[src/rtl/spart_bus_responder.sv]
// ============================================================================
//  Module      : spart_bus_responder
//  Description : Memory-mapped register target for the SPART. Serves DATA,
//                STATUS and DIVISOR to the Dcache-side initiator, buffers
//                received bytes in an RX FIFO and holds one pending TX byte.
//  Revision    : 1.0  initial release
// ============================================================================
`default_nettype none

module spart_bus_responder #(
  parameter int          RX_DEPTH     = 4,
  parameter int          RESP_LATENCY = 1,
  parameter logic [15:0] DIV_RESET    = 16'd325
) (
  input  logic        clk,
  input  logic        rst,
  // Initiator side
  input  logic        mem_valid,
  input  logic        mem_rw,
  input  logic [27:0] mem_addr,
  input  logic [31:0] mem_data_wr,
  output logic [31:0] mem_data_rd,
  output logic        mem_ready,
  // SPART core side
  input  logic [7:0]  rx_byte,
  input  logic        rx_strobe,
  output logic [7:0]  tx_byte,
  output logic        tx_valid,
  input  logic        tx_ack,
  output logic [15:0] baud_div
);

  // --------------------------------------------------------------------------
  // Constants
  // --------------------------------------------------------------------------
  localparam int c_AW = $clog2(RX_DEPTH);
  localparam int c_CW = $clog2(RX_DEPTH) + 1;
  localparam int c_LW = (RESP_LATENCY > 1) ? $clog2(RESP_LATENCY) : 1;

  localparam logic [c_LW-1:0] c_LAT_LOAD = c_LW'(RESP_LATENCY - 1);
  localparam logic [c_CW-1:0] c_RX_FULL  = c_CW'(RX_DEPTH);

  localparam logic [27:0] c_ADDR_DATA    = 28'h8000000;
  localparam logic [27:0] c_ADDR_STATUS  = 28'h8000001;
  localparam logic [27:0] c_ADDR_DIVISOR = 28'h8000002;

  typedef enum logic [1:0] {
    S_IDLE   = 2'd0,
    S_ACCESS = 2'd1,
    S_RESP   = 2'd2,
    S_DONE   = 2'd3
  } state_t;

  // --------------------------------------------------------------------------
  // Declarations
  // --------------------------------------------------------------------------
  state_t            r_state;
  state_t            w_state_nxt;
  logic              w_capture;
  logic              w_fire;
  logic              w_ready;

  logic              r_rw;
  logic [27:0]       r_addr;
  logic [15:0]       r_wdata;
  logic [c_LW-1:0]   r_lat_cnt;

  logic [7:0]        r_rx_mem [RX_DEPTH];
  logic [c_AW-1:0]   r_rx_wr_ptr;
  logic [c_AW-1:0]   r_rx_rd_ptr;
  logic [c_CW-1:0]   r_rx_count;
  logic              r_rx_ovr;
  logic              r_tx_ovf;
  logic [7:0]        r_tx_byte;
  logic              r_tx_valid;
  logic [15:0]       r_div;
  logic [31:0]       r_rdata;

  logic              w_sel_data;
  logic              w_sel_status;
  logic              w_sel_div;
  logic              w_rd;
  logic              w_wr;
  logic              w_rx_avail;
  logic              w_rx_full;
  logic              w_pop;
  logic              w_push;
  logic              w_rx_drop;
  logic              w_tx_wr;
  logic              w_tx_load;
  logic              w_tx_drop;
  logic              w_stat_rd;
  logic              w_div_wr;
  logic [31:0]       w_status;
  logic [31:0]       w_rd_mux;

  // Upper write-data bits have no destination register.
  logic              w_unused_ok;
  assign w_unused_ok = &{1'b0, mem_data_wr[31:16]};

  // --------------------------------------------------------------------------
  // Transaction FSM
  // --------------------------------------------------------------------------

  // State register; reset aborts any transaction in flight.
  always_ff @(posedge clk) begin
    if (rst) begin
      r_state <= S_IDLE;
    end else begin
      r_state <= w_state_nxt;
    end
  end

  // Next-state logic plus capture/fire/ready strobes.
  always_comb begin
    w_state_nxt = r_state;
    w_capture   = 1'b0;
    w_fire      = 1'b0;
    w_ready     = 1'b0;
    case (r_state)
      S_IDLE: begin
        if (mem_valid) begin
          w_capture   = 1'b1;
          w_state_nxt = S_ACCESS;
        end
      end
      S_ACCESS: begin
        if (r_lat_cnt == '0) begin
          w_fire      = 1'b1;
          w_state_nxt = S_RESP;
        end
      end
      S_RESP: begin
        w_ready     = 1'b1;
        w_state_nxt = S_DONE;
      end
      S_DONE: begin
        // Wait for the initiator to drop valid so a held request is not re-run.
        if (!mem_valid) begin
          w_state_nxt = S_IDLE;
        end
      end
      default: begin
        w_state_nxt = S_IDLE;
      end
    endcase
  end

  // Request capture on acceptance and latency countdown while in ACCESS.
  always_ff @(posedge clk) begin
    if (rst) begin
      r_rw      <= 1'b0;
      r_addr    <= '0;
      r_wdata   <= '0;
      r_lat_cnt <= '0;
    end else if (w_capture) begin
      r_rw      <= mem_rw;
      r_addr    <= mem_addr;
      r_wdata   <= mem_data_wr[15:0];
      r_lat_cnt <= c_LAT_LOAD;
    end else if ((r_state == S_ACCESS) && (r_lat_cnt != '0)) begin
      r_lat_cnt <= r_lat_cnt - c_LW'(1);
    end
  end

  // --------------------------------------------------------------------------
  // Decode and side-effect strobes (all qualified by the ACCESS->RESP edge)
  // --------------------------------------------------------------------------
  assign w_sel_data   = (r_addr == c_ADDR_DATA);
  assign w_sel_status = (r_addr == c_ADDR_STATUS);
  assign w_sel_div    = (r_addr == c_ADDR_DIVISOR);

  assign w_rd         = w_fire & ~r_rw;
  assign w_wr         = w_fire &  r_rw;

  assign w_rx_avail   = (r_rx_count != '0);
  assign w_rx_full    = (r_rx_count == c_RX_FULL);

  // A pop frees a slot in the same cycle, so a push into a full FIFO survives.
  assign w_pop        = w_rd & w_sel_data & w_rx_avail;
  assign w_push       = rx_strobe & (~w_rx_full | w_pop);
  assign w_rx_drop    = rx_strobe & w_rx_full & ~w_pop;

  // A write alongside tx_ack replaces the byte being consumed.
  assign w_tx_wr      = w_wr & w_sel_data;
  assign w_tx_load    = w_tx_wr & (~r_tx_valid | tx_ack);
  assign w_tx_drop    = w_tx_wr & r_tx_valid & ~tx_ack;

  assign w_stat_rd    = w_rd & w_sel_status;
  assign w_div_wr     = w_wr & w_sel_div;

  assign w_status     = {28'b0, r_tx_ovf, r_rx_ovr, w_rx_avail, ~r_tx_valid};

  // Read-data selection; writes and unmapped addresses return zero.
  always_comb begin
    w_rd_mux = '0;
    if (!r_rw) begin
      if (w_sel_data) begin
        if (w_rx_avail) begin
          w_rd_mux = {24'b0, r_rx_mem[r_rx_rd_ptr]};
        end
      end else if (w_sel_status) begin
        w_rd_mux = w_status;
      end else if (w_sel_div) begin
        w_rd_mux = {16'b0, r_div};
      end
    end
  end

  // --------------------------------------------------------------------------
  // RX FIFO
  // --------------------------------------------------------------------------

  // Storage array; contents are only meaningful below the count.
  always_ff @(posedge clk) begin
    if (w_push) begin
      r_rx_mem[r_rx_wr_ptr] <= rx_byte;
    end
  end

  // Pointers wrap naturally at the power-of-two depth; count tracks occupancy.
  always_ff @(posedge clk) begin
    if (rst) begin
      r_rx_wr_ptr <= '0;
      r_rx_rd_ptr <= '0;
      r_rx_count  <= '0;
    end else begin
      if (w_push) begin
        r_rx_wr_ptr <= r_rx_wr_ptr + c_AW'(1);
      end
      if (w_pop) begin
        r_rx_rd_ptr <= r_rx_rd_ptr + c_AW'(1);
      end
      case ({w_push, w_pop})
        2'b10:   r_rx_count <= r_rx_count + c_CW'(1);
        2'b01:   r_rx_count <= r_rx_count - c_CW'(1);
        default: r_rx_count <= r_rx_count;
      endcase
    end
  end

  // Sticky overflow flags; a new overflow wins over a STATUS-read clear.
  always_ff @(posedge clk) begin
    if (rst) begin
      r_rx_ovr <= 1'b0;
      r_tx_ovf <= 1'b0;
    end else begin
      if (w_rx_drop) begin
        r_rx_ovr <= 1'b1;
      end else if (w_stat_rd) begin
        r_rx_ovr <= 1'b0;
      end
      if (w_tx_drop) begin
        r_tx_ovf <= 1'b1;
      end else if (w_stat_rd) begin
        r_tx_ovf <= 1'b0;
      end
    end
  end

  // --------------------------------------------------------------------------
  // TX holding register
  // --------------------------------------------------------------------------

  // Load on accepted DATA write; acknowledge without a write empties it.
  always_ff @(posedge clk) begin
    if (rst) begin
      r_tx_byte  <= '0;
      r_tx_valid <= 1'b0;
    end else if (w_tx_load) begin
      r_tx_byte  <= r_wdata[7:0];
      r_tx_valid <= 1'b1;
    end else if (tx_ack) begin
      r_tx_valid <= 1'b0;
    end
  end

  // --------------------------------------------------------------------------
  // DIVISOR register and response data
  // --------------------------------------------------------------------------

  // Baud divisor, low half-word of the write data.
  always_ff @(posedge clk) begin
    if (rst) begin
      r_div <= DIV_RESET;
    end else if (w_div_wr) begin
      r_div <= r_wdata;
    end
  end

  // Response data is loaded once per transaction and held until the next one.
  always_ff @(posedge clk) begin
    if (rst) begin
      r_rdata <= '0;
    end else if (w_fire) begin
      r_rdata <= w_rd_mux;
    end
  end

  // --------------------------------------------------------------------------
  // Outputs
  // --------------------------------------------------------------------------
  assign mem_ready   = w_ready;
  assign mem_data_rd = r_rdata;
  assign tx_byte     = r_tx_byte;
  assign tx_valid    = r_tx_valid;
  assign baud_div    = r_div;

endmodule

`default_nettype wire

[config.mk]
export PLATFORM = asap7
export DESIGN_NAME = spart_bus_responder
export DESIGN_NICKNAME = d
export VERILOG_FILES = /design/src/rtl/spart_bus_responder.sv
export SDC_FILE = /design/constraint.sdc
export NUM_CORES = 1
export LEC_CHECK = 0
export BUFFER_PORTS_ARGS = -buffer_cell BUFx4_ASAP7_75t_R
export CORE_AREA = 0.5 0.5 19.5 19.7
export CORNER = TC
export DETAILED_ROUTE_END_ITERATION = 7
export DIE_AREA = 0 0 20 20.2
export SLEW_MARGIN = 20
export SYNTH_ARGS = -nofsm -noshare
export SYNTH_HDL_FRONTEND = slang
export SYNTH_SLANG_ARGS = --single-unit
[constraint.sdc]
# times in ps, capacitances in fF
create_clock -name clk -period 320 [get_ports clk]
set_clock_uncertainty 20 [all_clocks]
set_input_delay 48 -clock clk [delete_from_list [all_inputs] [get_ports clk]]
set_output_delay 48 -clock clk [all_outputs]
set_load 5 [all_outputs]
==> results of run 1 <==
[worst paths after layout]
path              depth (start not counted)  slack, ps      startpoint              to
setup reg to reg                          6         10       r_addr[5]  r_rx_mem[1][6]
hold / removal                            4         10             rst       r_lat_cnt
hold reg to reg                           1         35  r_rx_mem[1][5]  r_rx_mem[1][5]
setup / recovery                          6         10       r_addr[5]  r_rx_mem[1][6]
[critical path, delay by kind of cell (launching register included)]
family / cells / cell delay [ps]
compound gates: 2 / 54
buf+inv: 1 / 28
flops: 1 / 54
simple gates: 3 / 133
[cells by family after synthesis]
group / Yosys count / share of synthesized area
compound gates: 210 / 0.274
xor+xnor: 2 / 0.00375
buf+inv: 139 / 0.0958
flops: 132 / 0.450
other cells: 1 / 0.000512
simple gates: 159 / 0.176
[per-layer routing]
layer	wire [µm]	vias to the layer above	track usage
M1	-	2635	-
M2	784	3460	0.126
M3	876	292	0.108
M4	118	72	0.0212
M5	54	0	0.0158
M6	0	0	0
M7	0	-	0
[sequential cells by signal (all words and copies together), names as in the netlist, named ones only]
| signal | flops |
|---|---|
| mem_data_rd | 16 |
| baud_div | 16 |
| r_lat_cnt | 1 |
| r_rw | 1 |
| r_wdata | 16 |
| r_rx_wr_ptr | 2 |
| r_rx_ovr | 1 |
| r_rx_count | 3 |
| tx_byte | 8 |
| tx_valid | 1 |
| r_rx_rd_ptr | 2 |
| r_tx_ovf | 1 |
| r_rx_mem | 32 |
| r_state | 2 |
| r_addr | 28 |
[metrics by stage]
stage	instances	area, µm²	util
after floorplan	658	86.2	-
after global placement	867	98.5	0.275
after detailed placement	867	98.5	0.275
after CTS	999	111	0.309
after global routing	1009	112	0.312
final	1009	112	0.312
[what timing repair did]
| action | CTS | global route |
|---|---|---|
| setup buffers | 0 | 7 |
| hold buffers | 104 | 1 |
| endpoints found under the hold margin | 71 | 1 |
| endpoints found under the setup margin | 0 | 27 |
| gates resized for setup | 0 | 2 |
[synth_stat cells]
master	number	area share
AOI21x1	21	0.029
OR2x2	7	0.0072
OA21x2	7	0.0084
OR3x1	9	0.0092
AND2x2	16	0.016
AO21x1	43	0.044
BUFx2	49	0.042
AND4x1	10	0.012
DFFHQNx1	132	0.45
BUFx3	2	0.0020
XOR2x2	1	0.0019
NOR2x1	10	0.010
INVx1	83	0.042
OR4x1	1	0.0012
AND5x2	4	0.014
BUFx4f	1	0.0014
OR5x1	1	0.0014
OA211x2	110	0.15
AO32x1	10	0.014
XNOR2x2	1	0.0019
BUFx12f	1	0.0031
BUFx6f	3	0.0051
OAI21x1	5	0.0068
AND4x2	2	0.0027
AND3x1	14	0.014
NAND2x1	84	0.086
TIELOx1	1	0.00051
AO221x1	2	0.0034
NAND3x1	1	0.0019
AO22x1	9	0.014
OAI22x1	3	0.0051
[power groups by stage]
stage | Clock, mW | Sequential (mW) | Combinational [mW]
finish | 0.478 | 0.628 | 0.235
global route | 0.501 | 0.631 | 0.248
CTS | 0.484 | 0.629 | 0.232
detailed placement | 0 | 0.644 | 0.210
global placement | 0 | 0.643 | 0.210
floorplan | 0 | 0.640 | 0.172
[area by class of cell]
class / instances / area [µm²] / area share
Multi-Input combinational cell: 371 / 38.8 / 0.347
Timing Repair Buffer: 239 / 21.4 / 0.191
Tap cell: 140 / 4.08 / 0.0365
Sequential cell: 132 / 38.5 / 0.344
Clock buffer: 26 / 4.64 / 0.0414
Inverter: 83 / 3.66 / 0.0327
Clock inverter: 2 / 0.146 / 0.00130
Tie cell: 16 / 0.700 / 0.00625
==> out/metrics.csv, run 1 <==
metric;value;unit
start_util;0.239;
drt_iter0_drc;151;
max_stage_delay;54;ps
layout-drive-gt1-share;0.480;
ys_seq_area_frac;0.450;
synth_area;85.5;µm²
clkLatencyLatePin;84;ps
layout_setup_ws;9.92;ps
crit_arrival;357;ps
final_cell_mix;DFFHQNx1 (132), OA211x2 (110), BUFx2 (107);
routed-via-count;6459;
setup_viol;0;
netlist_instances;643;
antenna_left;0;
totalWireLength;1830;µm
area_growth;30.9;%
gp_congestion;0.539;
die_h;20.2;µm
die_w;20;µm
fillers;1629;
rsz0062_at_grt;true;
grt_pass1_vias;5983;
drc;0;
post_drt_wl_per_cell;1.82;µm
cts_tree;done;
cts.reportedPaths.clkPinSlew;14;ps
synthDistinctLibCells;31;
crit_chain;AND4x1, AND5x2, AND5x2, BUFx6f, OAI21x1, AOI21x1;
grt_use_total;0.0557;
leakage;109;nW
num-nets-final;934;
firstDrtPassIters;4;
vdd_drop_max;0.00363;V
cp.required;367;ps
pin_count;132;
startpoint_type;flip-flop;
clockBufferDepth;2;
setup_tns;0;ps
relSlewSlack;0.700;
layout_min_cycle_time;310;ps
clockPowerShare;0.356;
numCtsBuffers;17;
holdCritPathClass;primary input to flip-flop;
cts_sinks;132;
drv_slew;0;
p_sw_frac;0.251;
path_common_cell;AND5x2;
io_buffer_count;99;
p_comb_frac;0.175;
htree_levels;4;
grt_start_max_net_pins;46;
place_ws;1.94;ps
final_common_cell;DFFHQNx1;
p_per_area;12000;nW/µm²
maxCapViolations;0;
p_sw;337;µW
critPathSlowestCell;DFFHQNx1;
total_power;1.34;mW
path_class;flip-flop to flip-flop;
hpwl;1320;µm
core-area;358;µm²
grt_pass1_wl;2850;µm
grt_overflow;0;
postSynthAreaPerCell;0.133;µm²
avgViaCountPerCell;6.40;
ys_warn_count;1;
rows;70;
crit_path_end_kind;flip-flop;
outcome;finished clean;
max_freq;3.22;GHz
cp_max_fo;8;
ys_seq_elements;132;
power.internal;1.00;mW
post-route-period-util;0.969;
seqPwrFrac;0.469;
whs;9.79;ps
die-area;404;µm²
antenna_cells;0;
hold_viol;0;
cts-root-buf;BUFx4;
worst_slew_pin_slew;96.1;ps
(Power assumes the default switching activity.)
==> inputs of run 2 (changes only) <==
Settings changed: BUFFER_PORTS_ARGS -buffer_cell BUFx4_ASAP7_75t_R to default, DONT_BUFFER_PORTS from default to 1.
==> out/metrics.csv, run 2 (synthesized netlist as in run 1, its figures left out) <==
metric;value;unit;change
drc;0;;unchanged
final_cell_mix;BUFx2 (172), DFFHQNx1 (132), OA211x2 (110);;
stdcell_count;978;;-3.1%
crit_path_end_kind;flip-flop;;
htree_levels;4;;unchanged
top_regs;r_rx_mem x32, r_addr x28;;
post-route-period-util;0.998;;+0.0294
clockPowerShare;0.404;;+0.048
vdd_drop_max;0.00468;V;+29%
pin_count;132;;unchanged
maxCapViolations;0;;unchanged
firstDrtPassIters;3;;-1
start_util;0.239;;unchanged
cts-root-buf;BUFx4;;
layout-drive-gt1-share;0.458;;-0.0216
crit_arrival;376;ps;+19 ps
core-area;358;µm²;unchanged
gp_congestion;0.541;;+0.30%
relSlewSlack;0.684;;-0.0157
setup_viol;0;;unchanged
io_buffer_count;0;;-100%
avgViaCountPerCell;6.61;;+3.2%
final_common_cell;BUFx2;;
rsz0062_at_grt;true;;
dp.cells;769;;-11%
hpwl;1290;µm;-1.8%
route.m3.wl;930;µm;+6.2%
place_ws;1.44;ps;-0.505 ps
num-nets-final;899;;-3.7%
max_freq;3.13;GHz;-2.9%
seqPwrFrac;0.428;;-0.041
total_power;1.47;mW;+9.3%
clockBufferDepth;2;;unchanged
post_drt_wl_per_cell;1.95;µm;+7.5%
layout_setup_ws;0.517;ps;-9.40 ps
numCtsBuffers;17;;unchanged
die_h;20.2;µm;unchanged
p_per_area;13500;nW/µm²;+13%
wl_m2;787;µm;+0.38%
design_area;108;µm²;-3.0%
grt_pass1_wl;2960;µm;+3.6%
largest_register_ffs;32;;unchanged
routed-via-count;6464;;+0.077%
grt_pass1_vias;5929;;-0.90%
cts.reportedPaths.clkPinSlew;17;ps;+3 ps
layout_min_cycle_time;319;ps;+9.40 ps
rows;70;;unchanged
cp_max_fo;8;;unchanged
die-area;404;µm²;unchanged
die_w;20;µm;unchanged
antenna_cells;0;;unchanged
holdCritPathClass;primary input to flip-flop;;
grt_overflow;0;;unchanged
wl_m4;140;µm;+19%
antenna_left;0;;unchanged
postPlaceCellArea;88.6;µm²;-10%
startpoint_type;flip-flop;;
clkLatencyLatePin;84;ps;about the same
top_register;r_rx_mem;;
drt_iter0_drc;131;;-13%
grt_use_total;0.0570;;+0.00131
final_util;0.303;;-0.00952
power.internal;1.09;mW;+8.2%
p_sw_frac;0.258;;+0.00721
path_class;flip-flop to flip-flop;;
grt_start_max_net_pins;48;;+4.3%
hold_viol;0;;unchanged
area_growth;26.9;%;
cts_tree;done;;
drv_slew;0;;unchanged
p_sw;379;µW;+12%
cp.required;376;ps;+9 ps
leakage;100;nW;-8.5%
worst_slew_pin_slew;101;ps;+5.01 ps
cts_sinks;132;;unchanged
totalWireLength;1910;µm;+4.2%
outcome;finished clean;;
p_comb_frac;0.168;;-0.007
-- run 2: worst max-delay path: stages, from the launching register on --
cell and delay (ps):
DFFHQNx1 57, AND4x1 42, AND4x1 39, AND5x2 53, BUFx6f 27, OAI21x1 34
AO21x1 33
-- run 2: path summary, 6_finish.rpt --
| path | start | to | slack, ps | depth (start not counted) |
|---|---|---|---|---|
| worst max-delay path | r_addr[17] | r_rx_mem[2][7] | 0.5 | 6 |
| worst min-delay path | rst | r_rx_ovr | 2 | 3 |
| worst max register to register | r_addr[17] | r_rx_mem[2][7] | 0.5 | 6 |
| worst min register to register | r_rx_mem[1][4] | r_rx_mem[1][4] | 34 | 1 |
-- run 2: layout make-up --
type / instances / area (µm²)
multi-input combinational: 372 / 38.9
clock buffer: 24 / 5.37
inverter: 83 / 3.65
clock inverter: 8 / 1.43
fill: 1568 / 250
tap: 140 / 4.08
timing repair buffer: 203 / 15.9
sequential: 132 / 38.5
tie: 16 / 0.700
-- run 2: through the flow --
step                      TNS (ps)  hold WS [ps]
after floorplan                  0          33.5
final                            0          2.48
after CTS                        0         -7.37
after global placement           0          29.5
after global routing         -51.9          2.74
after detailed placement         0          29.6
-- run 2: repair_timing --
action | 4_1_cts | 5_1_grt
setup buffers | 0 | 5
hold buffers | 161 | 9
hold endpoints to repair | 98 | 9
pin swaps | 2 | 12
gates resized for setup | 0 | 1
cloned | 1 | 1
setup endpoints to repair | 2 | 30
-- run 2: power by group through the flow --
stage / registers, mW / clock network (mW) / logic, mW
after floorplan: 0.640 / 0 / 0.172
after global placement: 0.644 / 0 / 0.190
after detailed placement: 0.644 / 0 / 0.192
after CTS: 0.628 / 0.598 / 0.240
after global routing: 0.630 / 0.614 / 0.260
final: 0.627 / 0.592 / 0.247
-- run 2: routing by layer --
metal  GRT usage  part of all wire  vias up
M7             0                 0        -
M6             0                 0        0
M5        0.0132             0.028        0
M4        0.0212             0.073       70
M3         0.112              0.49      318
M2         0.131              0.41     3505
M1             -                 -     2571
